[config.mk]
export PLATFORM = asap7
export DESIGN_NAME = mem_arbiter_flat
export DESIGN_NICKNAME = d
export VERILOG_FILES = /design/src/rtl/cpu_types_pkg.sv /design/src/rtl/mem_arbiter_if.sv /design/src/rtl/mem_arbiter.sv /design/src/flat_wrapper.sv
export SDC_FILE = /design/constraint.sdc
export NUM_CORES = 1
export LEC_CHECK = 0
export BUFFER_PORTS_ARGS = -buffer_cell BUFx2_ASAP7_75t_R
export CORE_ASPECT_RATIO = 1.1
export CORE_MARGIN = 0.5
export CORE_UTILIZATION = 42
export CORNER = BC
export DETAILED_ROUTE_END_ITERATION = 6
export GPL_TIMING_DRIVEN = 0
export HOLD_SLACK_MARGIN = 6.0
export MAX_ROUTING_LAYER = M5
export PLACE_DENSITY_LB_ADDON = 0.3
export SLEW_MARGIN = 20
export SYNTH_ARGS = -nofsm -noshare
export SYNTH_HDL_FRONTEND = slang
export SYNTH_SLANG_ARGS = --single-unit
export TNS_END_PERCENT = 50
[constraint.sdc]
# times in ps, capacitances in fF
create_clock -name CLK -period 260 [get_ports CLK]
set_input_delay 26 -clock CLK [delete_from_list [all_inputs] [get_ports CLK]]
set_output_delay 26 -clock CLK [all_outputs]
set_load 1 [all_outputs]
[src/rtl/cpu_types_pkg.sv]
// Shared CPU memory-system types: RAM handshake state, data word, and the
// memory arbiter FSM state.
package cpu_types_pkg;

    typedef logic [31:0] word_t;

    typedef enum logic [1:0] {
        FREE   = 2'd0,
        BUSY   = 2'd1,
        ACCESS = 2'd2,
        ERROR  = 2'd3
    } ramstate_t;

    typedef enum logic [1:0] {
        IDLE  = 2'd0,
        DXFER = 2'd1,
        IXFER = 2'd2
    } arb_state_t;

endpackage

[src/rtl/mem_arbiter_if.sv]
// Cache-side and RAM-side bus of the memory arbiter. The master modport is the
// arbiter itself; the slave modport is the surrounding caches and RAM.
interface mem_arbiter_if;
    import cpu_types_pkg::*;

    // icache side
    logic      iREN;
    word_t     iaddr;
    logic      iwait;
    word_t     iload;
    // dcache side
    logic      dREN;
    logic      dWEN;
    word_t     daddr;
    word_t     dstore;
    logic      dwait;
    word_t     dload;
    // RAM side
    logic      ramREN;
    logic      ramWEN;
    word_t     ramaddr;
    word_t     ramstore;
    word_t     ramload;
    ramstate_t ramstate;

    modport master (
        input  iREN, iaddr, dREN, dWEN, daddr, dstore, ramload, ramstate,
        output iwait, iload, dwait, dload, ramREN, ramWEN, ramaddr, ramstore
    );

    modport slave (
        output iREN, iaddr, dREN, dWEN, daddr, dstore, ramload, ramstate,
        input  iwait, iload, dwait, dload, ramREN, ramWEN, ramaddr, ramstore
    );

endinterface

[src/rtl/mem_arbiter.sv]
// Memory-side arbiter: grants the single RAM port to the icache or dcache one
// word at a time. Dcache has priority, two-word dcache blocks are kept atomic
// via dlock, and starve_cnt forces an icache grant after STARVE_MAX blocks.
module mem_arbiter
    import cpu_types_pkg::*;
#(
    parameter int STARVE_MAX = 4,
    parameter int TIMEOUT    = 255
) (
    input  logic          CLK,
    input  logic          RST,
    mem_arbiter_if.master bus,
    output logic          err,
    output word_t         err_addr
);

    arb_state_t  state, nxt;
    logic        dlock;
    logic [2:0]  starve_cnt;
    logic [7:0]  to_cnt;
    logic        dreq;
    logic        fault;
    logic        done;

    assign dreq  = bus.dREN | bus.dWEN;
    // A faulted access still completes so the cache is never left hanging.
    assign fault = (bus.ramstate == ERROR) || (to_cnt == 8'(TIMEOUT));

    // Next-state arbitration, RAM strobes and cache completion signalling.
    always_comb begin
        nxt          = state;
        done         = 1'b0;
        bus.iwait    = 1'b1;
        bus.dwait    = 1'b1;
        bus.iload    = '0;
        bus.dload    = '0;
        bus.ramREN   = 1'b0;
        bus.ramWEN   = 1'b0;
        bus.ramaddr  = '0;
        bus.ramstore = '0;
        case (state)
            IDLE: begin
                if (dlock && dreq)
                    nxt = DXFER;
                else if (bus.iREN && starve_cnt == 3'(STARVE_MAX))
                    nxt = IXFER;
                else if (dreq)
                    nxt = DXFER;
                else if (bus.iREN)
                    nxt = IXFER;
            end
            DXFER: begin
                if (!dreq) begin
                    nxt = IDLE;
                end else begin
                    bus.ramaddr  = bus.daddr;
                    bus.ramstore = bus.dstore;
                    bus.ramWEN   = bus.dWEN;
                    bus.ramREN   = bus.dREN & ~bus.dWEN;
                    if (bus.ramstate == ACCESS || fault) begin
                        done      = 1'b1;
                        bus.dwait = 1'b0;
                        bus.dload = bus.ramload;
                        nxt       = IDLE;
                    end
                end
            end
            IXFER: begin
                if (!bus.iREN) begin
                    nxt = IDLE;
                end else begin
                    bus.ramaddr = bus.iaddr;
                    bus.ramREN  = 1'b1;
                    if (bus.ramstate == ACCESS || fault) begin
                        done      = 1'b1;
                        bus.iwait = 1'b0;
                        bus.iload = bus.ramload;
                        nxt       = IDLE;
                    end
                end
            end
            default: nxt = IDLE;
        endcase
    end

    // FSM state, block lock, starvation and timeout counters, sticky error.
    always_ff @(posedge CLK or posedge RST) begin
        if (RST) begin
            state      <= IDLE;
            dlock      <= 1'b0;
            starve_cnt <= '0;
            to_cnt     <= '0;
            err        <= 1'b0;
            err_addr   <= '0;
        end else begin
            state <= nxt;

            // Cleared while idle so every transfer starts counting from zero.
            if (state == IDLE)
                to_cnt <= '0;
            else if (bus.ramstate != ACCESS)
                to_cnt <= to_cnt + 8'd1;

            if (done && fault) begin
                err <= 1'b1;
                if (!err)
                    err_addr <= bus.ramaddr;
            end

            // Word 0 of a block locks the port for word 1.
            if (state == DXFER && done)
                dlock <= ~bus.daddr[2];
            else if (state != IDLE && nxt == IDLE && !dreq)
                dlock <= 1'b0;

            if (state == IXFER && done)
                starve_cnt <= '0;
            else if (state == IDLE && !bus.iREN)
                starve_cnt <= '0;
            else if (state == DXFER && done && bus.daddr[2] && bus.iREN &&
                     starve_cnt != 3'(STARVE_MAX))
                starve_cnt <= starve_cnt + 3'd1;
        end
    end

endmodule
[src/flat_wrapper.sv]
// flat-port wrapper written by rule: the top's interface ports become plain ports
module mem_arbiter_flat import cpu_types_pkg::*;
#(
    parameter int STARVE_MAX = 4,
    parameter int TIMEOUT    = 255
)
  (CLK, RST, err, err_addr, bus_iREN, bus_iaddr, bus_dREN, bus_dWEN, bus_daddr, bus_dstore, bus_ramload, bus_ramstate, bus_iwait, bus_iload, bus_dwait, bus_dload, bus_ramREN, bus_ramWEN, bus_ramaddr, bus_ramstore);
  mem_arbiter_if bus_i ();
  input  logic CLK;
  input  logic RST;
  output logic err;
  output word_t err_addr;
  input wire logic [$bits(bus_i.iREN)-1:0] bus_iREN;
  input wire logic [$bits(bus_i.iaddr)-1:0] bus_iaddr;
  input wire logic [$bits(bus_i.dREN)-1:0] bus_dREN;
  input wire logic [$bits(bus_i.dWEN)-1:0] bus_dWEN;
  input wire logic [$bits(bus_i.daddr)-1:0] bus_daddr;
  input wire logic [$bits(bus_i.dstore)-1:0] bus_dstore;
  input wire logic [$bits(bus_i.ramload)-1:0] bus_ramload;
  input wire logic [$bits(bus_i.ramstate)-1:0] bus_ramstate;
  output wire logic [$bits(bus_i.iwait)-1:0] bus_iwait;
  output wire logic [$bits(bus_i.iload)-1:0] bus_iload;
  output wire logic [$bits(bus_i.dwait)-1:0] bus_dwait;
  output wire logic [$bits(bus_i.dload)-1:0] bus_dload;
  output wire logic [$bits(bus_i.ramREN)-1:0] bus_ramREN;
  output wire logic [$bits(bus_i.ramWEN)-1:0] bus_ramWEN;
  output wire logic [$bits(bus_i.ramaddr)-1:0] bus_ramaddr;
  output wire logic [$bits(bus_i.ramstore)-1:0] bus_ramstore;
  assign bus_i.iREN = bus_iREN;
  assign bus_i.iaddr = bus_iaddr;
  assign bus_i.dREN = bus_dREN;
  assign bus_i.dWEN = bus_dWEN;
  assign bus_i.daddr = bus_daddr;
  assign bus_i.dstore = bus_dstore;
  assign bus_i.ramload = bus_ramload;
  assign bus_i.ramstate = bus_ramstate;
  assign bus_iwait = bus_i.iwait;
  assign bus_iload = bus_i.iload;
  assign bus_dwait = bus_i.dwait;
  assign bus_dload = bus_i.dload;
  assign bus_ramREN = bus_i.ramREN;
  assign bus_ramWEN = bus_i.ramWEN;
  assign bus_ramaddr = bus_i.ramaddr;
  assign bus_ramstore = bus_i.ramstore;
  mem_arbiter #(.STARVE_MAX(STARVE_MAX), .TIMEOUT(TIMEOUT)) u_core (.CLK(CLK), .RST(RST), .bus(bus_i), .err(err), .err_addr(err_addr));
endmodule
[asap7_excerpts/config.mk]
# Excerpt of asap7/config.mk
# The design's config.mk overrides what is set with ?=.
export DONT_USE_CELLS          = *x1p*_ASAP7* *xp*_ASAP7*
export DONT_USE_CELLS          += SDF* ICG*
export MIN_ROUTING_LAYER       ?= M2
export MIN_CLK_ROUTING_LAYER   ?= M4
export MAX_ROUTING_LAYER       ?= M7
[asap7_excerpts/tech.lef]
# Excerpt of asap7/lef/asap7_tech_1x_201209.lef
LAYER M2
  TYPE ROUTING ;
  DIRECTION HORIZONTAL ;
  WIDTH 0.018 ;
  PITCH 0.045 0.036 ;
END M2
LAYER M3
  TYPE ROUTING ;
  DIRECTION VERTICAL ;
  PITCH 0.036 ;
  WIDTH 0.018 ;
END M3
LAYER M4
  TYPE ROUTING ;
  DIRECTION HORIZONTAL ;
  PITCH 0.048 ;
  WIDTH 0.024 ;
END M4
LAYER M5
  TYPE ROUTING ;
  DIRECTION VERTICAL ;
  PITCH 0.048 ;
  WIDTH 0.024 ;
END M5
LAYER M6
  TYPE ROUTING ;
  DIRECTION HORIZONTAL ;
  PITCH 0.064 ;
  WIDTH 0.032 ;
END M6
LAYER M7
  TYPE ROUTING ;
  DIRECTION VERTICAL ;
  PITCH 0.064 ;
  WIDTH 0.032 ;
  TYPE ROUTING ;
  DIRECTION VERTICAL ;
END M7
# Excerpt of asap7/lef/asap7sc7p5t_28_R_1x_220121a.lef
SITE asap7sc7p5t
  CLASS CORE ;
  SIZE 0.054 BY 0.270 ;
END asap7sc7p5t
[asap7_excerpts/setRC.tcl]
# Excerpt of asap7/setRC.tcl
# kohm/um and fF/um, for estimates until the routed wires are extracted.
set_layer_rc -layer M2 -resistance 4.62311E-02 -capacitance 1.84542E-01
set_layer_rc -layer M3 -resistance 3.63251E-02 -capacitance 1.53955E-01
set_layer_rc -layer M4 -resistance 2.03083E-02 -capacitance 1.89434E-01
set_layer_rc -layer M5 -resistance 1.93005E-02 -capacitance 1.71593E-01
set_layer_rc -layer M6 -resistance 1.18619E-02 -capacitance 1.76146E-01
set_layer_rc -layer M7 -resistance 1.25311E-02 -capacitance 1.47030E-01
set_wire_rc -signal -resistance 3.23151E-02 -capacitance 1.73323E-01
set_wire_rc -clock -resistance 5.13971E-02 -capacitance 1.44549E-01
[asap7_excerpts/cells.lib]
/* An excerpt, not the whole library; the values are those that the flow read. It holds, for a
   selection of cell families, the type with the most total area after synthesis. It also covers
   part of the worst setup path after synthesis. Delay tables are given for some arcs of that path,
   cut to the rows and columns near its slews and loads. Of an arc's conditions, only those that set
   its delay on the path are kept. Further tables are examples, with their first few index points
   only. All files have the units and conditions of the first. Everything else is left out. */
/* asap7/lib/NLDM/asap7sc7p5t_AO_RVT_FF_nldm_211120.lib.gz */
library (asap7sc7p5t_AO_RVT_FF_nldm_211120) {
  delay_model : table_lookup;
  capacitive_load_unit (1,ff);
  leakage_power_unit : "1pW";
  time_unit : "1ps";
  voltage_unit : "1V";
  nom_temperature : 0;
  nom_voltage : 0.77;
  operating_conditions (PVT_0P77V_0C) {
    process : 1;
    temperature : 0;
    voltage : 0.77;
  }
  cell (AO22x1_ASAP7_75t_R) {
    area : 0.13122;
    leakage_power () {
      value : 71.8776;
    }
    pin (Y) {
      direction : output;
      function : "(A1 * A2) + (B1 * B2)";
    }
    pin (A1) {
      direction : input;
      capacitance : 0.415121;
    }
    pin (A2) {
      direction : input;
      capacitance : 0.451093;
    }
    pin (B1) {
      direction : input;
      capacitance : 0.439486;
    }
    pin (B2) {
      direction : input;
      capacitance : 0.466129;
    }
  }
}
/* asap7/lib/NLDM/asap7sc7p5t_INVBUF_RVT_FF_nldm_220122.lib.gz */
library (asap7sc7p5t_INVBUF_RVT_FF_nldm_211120) {
  lu_table_template (delay_template_7x7_x1) {
    variable_1 : input_net_transition;
    variable_2 : total_output_net_capacitance;
  }
  cell (BUFx2_ASAP7_75t_R) {
    area : 0.0729;
    pin (Y) {
      direction : output;
      function : "A";
      timing () {
        related_pin : "A";
        timing_sense : positive_unate;
        timing_type : combinational;
        cell_fall (delay_template_7x7_x1) {
          index_1 ("10, 20");
          index_2 ("5.76, 11.52");
          values ( \
            "21.0313, 27.9712", \
            "24.1683, 31.066" \
          );
        }
      }
    }
    pin (A) {
      direction : input;
      capacitance : 0.577042;
    }
  }
  cell (BUFx3_ASAP7_75t_R) {
    area : 0.08748;
    pin (Y) {
      direction : output;
      function : "A";
      timing () {
        related_pin : "A";
        timing_sense : positive_unate;
        timing_type : combinational;
        cell_fall (delay_template_7x7_x1) {
          index_1 ("5, 10, 20");
          index_2 ("2.88, 5.76, 11.52");
          values ( \
            "13.7857, 16.5021, 21.2998", \
            "15.4008, 18.1104, 22.91", \
            "18.4813, 21.196, 26.0084" \
          );
        }
      }
    }
    pin (A) {
      direction : input;
      capacitance : 0.693513;
    }
  }
  cell (INVx1_ASAP7_75t_R) {
    area : 0.04374;
    pin (Y) {
      direction : output;
      function : "!A";
      timing () {
        related_pin : "A";
        timing_sense : negative_unate;
        timing_type : combinational;
        cell_fall (delay_template_7x7_x1) {
          index_1 ("10, 20, 40, 80");
          index_2 ("0.72, 1.44, 2.88");
          values ( \
            "5.91043, 7.93671, 11.3697", \
            "7.4414, 10.1602, 14.3589", \
            "9.35102, 13.0167, 18.6943", \
            "11.6061, 16.525, 24.021" \
          );
        }
      }
    }
    pin (A) {
      direction : input;
      capacitance : 0.683716;
    }
  }
}
/* asap7/lib/NLDM/asap7sc7p5t_OA_RVT_FF_nldm_211120.lib.gz */
library (asap7sc7p5t_OA_RVT_FF_nldm_211120) {
  lu_table_template (delay_template_7x7_x1) {
    variable_1 : input_net_transition;
    variable_2 : total_output_net_capacitance;
  }
  cell (OA211x2_ASAP7_75t_R) {
    area : 0.11664;
    pin (Y) {
      direction : output;
      function : "(A1 * B * C) + (A2 * B * C)";
      timing () {
        related_pin : "B";
        timing_sense : positive_unate;
        timing_type : combinational;
        when : "(A1 * A2 * C)";
        cell_fall (delay_template_7x7_x1) {
          index_1 ("10, 20");
          index_2 ("1.44, 2.88, 5.76");
          values ( \
            "27.1545, 30.0301, 34.6137", \
            "30.2822, 33.1619, 37.7473" \
          );
        }
      }
    }
    pin (A1) {
      direction : input;
      capacitance : 0.541166;
    }
    pin (A2) {
      direction : input;
      capacitance : 0.570419;
    }
    pin (B) {
      direction : input;
      capacitance : 0.437017;
    }
    pin (C) {
      direction : input;
      capacitance : 0.447261;
    }
  }
  cell (OA21x2_ASAP7_75t_R) {
    area : 0.10206;
    leakage_power () {
      value : 118.393;
    }
    pin (Y) {
      direction : output;
      function : "(A1 * B) + (A2 * B)";
    }
    pin (A1) {
      direction : input;
      capacitance : 0.618357;
    }
    pin (A2) {
      direction : input;
      capacitance : 0.64849;
    }
    pin (B) {
      direction : input;
      capacitance : 0.636321;
    }
  }
}
/* asap7/lib/NLDM/asap7sc7p5t_SIMPLE_RVT_FF_nldm_211120.lib.gz */
library (asap7sc7p5t_SIMPLE_RVT_FF_nldm_250407) {
  lu_table_template (delay_template_7x7) {
    variable_1 : input_net_transition;
    variable_2 : total_output_net_capacitance;
  }
  cell (AND2x2_ASAP7_75t_R) {
    area : 0.08748;
    pin (Y) {
      direction : output;
      function : "(A * B)";
      timing () {
        related_pin : "B";
        timing_sense : positive_unate;
        timing_type : combinational;
        cell_fall (delay_template_7x7) {
          index_1 ("10, 20");
          index_2 ("1.44, 2.88, 5.76");
          values ( \
            "15.5715, 17.8149, 21.6388", \
            "18.7696, 20.9977, 24.8384" \
          );
        }
      }
    }
    pin (A) {
      direction : input;
      capacitance : 0.565527;
    }
    pin (B) {
      direction : input;
      capacitance : 0.577011;
    }
  }
  cell (AND3x1_ASAP7_75t_R) {
    area : 0.08748;
    cell_leakage_power : 64.4823;
    leakage_power () {
      value : 64.4823;
    }
    pin (Y) {
      direction : output;
      function : "(A * B * C)";
    }
    pin (A) {
      direction : input;
      capacitance : 0.653322;
    }
    pin (B) {
      direction : input;
      capacitance : 0.612447;
    }
    pin (C) {
      direction : input;
      capacitance : 0.645417;
    }
  }
}
/* asap7/lib/NLDM/asap7sc7p5t_SEQ_RVT_FF_nldm_220123.lib */
library (asap7sc7p5t_SEQ_RVT_FF_nldm_220123) {
  lu_table_template (delay_template_7x7) {
    variable_1 : input_net_transition;
    variable_2 : total_output_net_capacitance;
  }
  power_lut_template (passive_power_template_7x1) {
    variable_1 : input_transition_time;
  }
  cell (DFFASRHQNx1_ASAP7_75t_R) {
    area : 0.37908;
    leakage_power () {
      value : 190.671;
    }
    pin (QN) {
      direction : output;
      function : "IQN";
      timing () {
        related_pin : "CLK";
        timing_sense : non_unate;
        timing_type : rising_edge;
        cell_rise (delay_template_7x7) {
          index_1 ("5, 10, 20");
          index_2 ("2.88, 5.76");
          values ( \
            "46.3054, 55.9834", \
            "47.8334, 57.5094", \
            "50.5411, 60.2201" \
          );
        }
      }
    }
    pin (CLK) {
      direction : input;
      capacitance : 0.503152;
      internal_power () {
        when : "(!D * !RESETN * !SETN * !QN)";
        rise_power (passive_power_template_7x1) {
          index_1 ("5, 10, 20");
          values ( \
            "0.3345, 0.32966, 0.324972" \
          );
        }
      }
    }
    pin (D) {
      direction : input;
      capacitance : 0.623429;
    }
    pin (RESETN) {
      direction : input;
      capacitance : 0.802909;
    }
    pin (SETN) {
      direction : input;
      capacitance : 1.16446;
    }
    ff (IQN,IQNN) {
      clear : "!SETN";
      clocked_on : "CLK";
      next_state : "!D";
      preset : "!RESETN";
    }
  }
}
# ---- Use of the excerpt's cells after synthesis
# cell_type n total_area_um2
set synth_cell_usage {}
lappend synth_cell_usage {DFFASRHQNx1 47 17.817}
lappend synth_cell_usage {AND3x1 75 6.561}
lappend synth_cell_usage {AO22x1 32 4.199}
lappend synth_cell_usage {AND2x2 41 3.587}
lappend synth_cell_usage {OA21x2 35 3.572}
lappend synth_cell_usage {INVx1 45 1.968}
lappend synth_cell_usage {BUFx2 20 1.458}
lappend synth_cell_usage {BUFx3 8 0.700}
lappend synth_cell_usage {OA211x2 1 0.117}
lappend synth_cell_usage {{types not in the excerpt (16)} 76 8.340}
lappend synth_cell_usage {{all cells} 380 48.318}

# ---- Cell delays on the worst setup path before layout
# Ideal clock, no wire load.
dict set report synth_path_start {
  path_type {register to output}
  launch_clk_at_ps 0.0
}
# cell_type pins edge_in_out in_slew_ps fanout load_fF cell_delay_ps out_arrival_ps
set synth_path_arcs {}
lappend synth_path_arcs {DFFASRHQNx1 {CLK to QN} {rise to rise} 0.0 5 3.73 47.6 47.6}
lappend synth_path_arcs {INVx1 {A to Y} {rise to fall} 32.2 4 2.35 15.1 62.7}
lappend synth_path_arcs {OA211x2 {B to Y} {fall to fall} 18.7 1 0.69 28.4 91.1}
lappend synth_path_arcs {BUFx3 {A to Y} {fall to fall} 9.5 9 5.22 17.5 108.6}
lappend synth_path_arcs {BUFx2 {A to Y} {fall to fall} 11.9 10 5.87 21.8 130.4}
lappend synth_path_arcs {BUFx2 {A to Y} {fall to fall} 17.6 10 5.96 23.6 154.0}
lappend synth_path_arcs {AND2x2 {B to Y} {fall to fall} 17.9 1 1.00 17.4 171.4}
dict set report synth_path_end {
  t_arrival_ps 171.4
  t_required_ps 234.0
  slack_ps 62.6
}

==> summary.md <==
| Metric | Value |
|---|---|
| Post-Route WL | 1.49 mm |
| Worst hold margin | 8.53 ps |
| Post-synthesis sequential area ratio | 36.9% |
| Root Buffer Master | BUFx4 |
| M2 WL | 457 µm |
| Startpoint types | flop |
| Average cell area after synthesis | 0.127 µm² |
| Vias | 5098 |
| Number of buffers added on ports | 299 |
| Period utilisation layout | 98.5% |
| Die area | 138 µm² |
| Max Fclk | 3.90 GHz |
| Synthesis-to-layout area growth | 58.6% |
| Antenna Nets Post-Route | 0 |
| Grt total ovfl | 0 |
| Top Metal Used | M5 |
| Synth top area share | 36.9% |
| Post-Syn Instances | 380 |
| Flops & latches, synth | 47 |
| Critical-path top delay cell | DFFASRHQNx1 |
| M4 WL | 226 µm |
| Max Slew Vio Count | 0 |
| Share of layout cells above drive strength 1 | 58.8% |
| VDD IR max | 6.24 mV |
| Routed vias/inst | 6.16 |
| Largest net degree at the start of global routing | 48 |
| Standard-cell rows | 41 |
| Placed cells | 807 |
| Synthesis Warnings | 1 |
| Worst-path clk slew | 21 ps |
| Gr usage total | 16.9% |
| CP arrival | 230 ps |
| Max cap viols | 0 |
| Buf/Inv on CP | 3 |
| Non-Filler Instances | 827 |
| Die H | 12.2 µm |
| HPWL after detailed placement | 1.23 mm |
| Async set-reset flop share out of synthesis | 100% |
| Number of remaining DRC errors | 0 |
| Core area | 112 µm² |
| DRT iter0 DRCs | 71 |
| Clock Latency Late Sink | 44 ps |
| Setup TNS | 0 ps |
| Mapped cell area | 48.3 µm² |
| Longest Clk Path Bufs | 2 |
| TritonCTS clock tree | built |
| Hold Path Class | input pin to flop |
| Synth Flop Type | DFFASRHQNx1 |
| Drt first pass iters | 3 |
| Gp weighted congestion | 0.733 |
| Worst-margin pin slew | 155 ps |
| Setup CP Type | flop to output port |
| Worst Setup End Kind | output port |
| Setup Skew | 2.77 ps |
| Status | finished, final reports clean |
| Routed wire length on M3 | 700 µm |
| Final setup vio count | 0 |
| Vias in the first global route | 5268 |
| Cts bufs inserted | 5 |
| Commonest cells after routing, fill and taps aside | 311 x BUFx2, 75 x AND3x1, 47 x DFFASRHQNx1, 47 x TIEHIx1, 44 x INVx1 |
| Chip width | 11.2 µm |
| Power, Total | 933 µW |
| Worst Path Max Fanout | 10 |
| RSZ-0062 raised after global routing | yes |
| Slew HR | 51.5% |
| Initial Utilization | 43.0% |
| Fin. Hold Viols | 0 |
| Cell taking the most area after synthesis | DFFASRHQNx1 |
| Synth cell types | 25 |
| Crit path max-delay family | buffers and inverters |
| CP most frequent cell | BUFx2 |
| Largest cells by area after synthesis | DFFASRHQNx1 37%, AND3x1 14%, AO22x1 8.7% |
| Final #Nets | 879 |
| LEAKAGE | 45.4 nW |
| Final Util | 68.2% |
| N_diodes | 0 |
| Global-route wire length before repair | 2.31 mm |
| Worst path required time | 234 ps |
| Most common cell after layout, fill and taps aside | BUFx2 |
| P per Cell Area | 12200 nW/µm² |
| Drt wl/cell | 1.80 µm |
| IO Count | 300 |
| CP max stage delay | 50 ps |
| Worst-path cell chain | OR4x1 > OAI21x1 > BUFx3 > BUFx2 > AND3x1 > BUFx2 |
| Min Tclk post-route | 256 ps |
| Clock sinks | 47 |
| Htree depth | 2 |
-- logic make-up after synthesis --
logic type	count (synthesis)	share of synthesized area (%)
AND/OR/NAND/NOR	165	30.1
buffers and inverters	78	11.0
other	1	0.0905
AO/OA/AOI/OAI	83	19.9
flip-flops	47	36.9
XOR/XNOR	6	1.99
-- worst reg2reg max path, stage delays in order (launching register included) --
cell,delay (ps)
DFFASRHQNx1,50
OR4x1,35
OA22x2,25
AO211x2,21
BUFx12f,16
BUFx12f,21
NAND2x1,11
OA21x2,17
-- path summary, 6_finish.rpt --
check / startpoint / to / slack [ps] / cells past startpoint
worst max-delay path: u_core.to_cnt[6]$_DFFE_PP0P_ / bus_dload[25] / 4 / 6
worst min-delay path: bus_daddr[23] / u_core.err_addr[23]$_DFFE_PP0P_ / 9 / 3
worst max register to register: u_core.to_cnt[6]$_DFFE_PP0P_ / u_core.err_addr[3]$_DFFE_PP0P_ / 53 / 7
worst min register to register: u_core.err$_DFFE_PP0P_ / u_core.err$_DFFE_PP0P_ / 38 / 1
max in group asynchronous: RST / u_core.starve_cnt[0]$_DFFE_PP0P_ / 214 / 2
min in group asynchronous: RST / u_core.err_addr[17]$_DFFE_PP0P_ / 16 / 2
-- metrics by stage --
step | cell area [µm²] | setup WS (ps)
final | 76.6 | 3.85
after global placement | 74.5 | 33.3
after detailed placement | 74.5 | 33.0
after global routing | 76.6 | -3.40
after floorplan | 50.3 | 62.6
after CTS | 76.4 | -2.96
-- routing by layer --
layer | GRT usage, % | up-vias
M7 | - | -
M6 | - | 0
M5 | 6.05 | 0
M4 | 6.37 | 130
M3 | 26.1 | 450
M2 | 25.4 | 2564
M1 | - | 1954
-- synth_stat cells (2+ instances only) --
cell	count
OR3x1	6
AND3x1	75
AO22x1	32
INVx1	45
BUFx2	20
AND2x2	41
AO21x1	6
BUFx3	8
NAND2x1	36
XNOR2x2	2
OAI21x1	6
DFFASRHQNx1	47
XOR2x2	4
OA21x2	35
OR4x1	4
BUFx12f	4
-- sequential cells by signal (all words and copies together) (netlist names) --
| name | flops |
|---|---|
| u_core.err_addr | 32 |
| u_core.to_cnt | 8 |
| u_core.starve_cnt | 3 |
| u_core.state | 2 |
| u_core.dlock | 1 |
| u_core.err | 1 |
-- report_power, final --
part	switching (mW)	leakage, nW	internal [mW]
Clock	0.0950	0.739	0.0771
Sequential	0.0183	4.94	0.207
Combinational	0.245	39.7	0.291
-- layout make-up --
cell class / count / area [µm²]
plain buffers: 32 / 3.41
clock buffers: 6 / 0.744
clock inverters: 2 / 0.175
fillers: 647 / 35.8
inverters: 45 / 1.98
multi-input cells: 254 / 25.1
flip-flops and latches: 47 / 17.8
well taps: 82 / 2.39
tie cells: 47 / 2.06
repair buffers: 312 / 22.9
-- what timing repair did --
item,CTS,global route
setup endpoints to repair,88,91
setup buffers,9,2
endpoints found under the hold margin,1,0
resized for setup,1,8
hold buffers,2,0
gates cloned,0,0
pin swaps,1,1
Note: power is estimated with default switching activity, not from simulation.
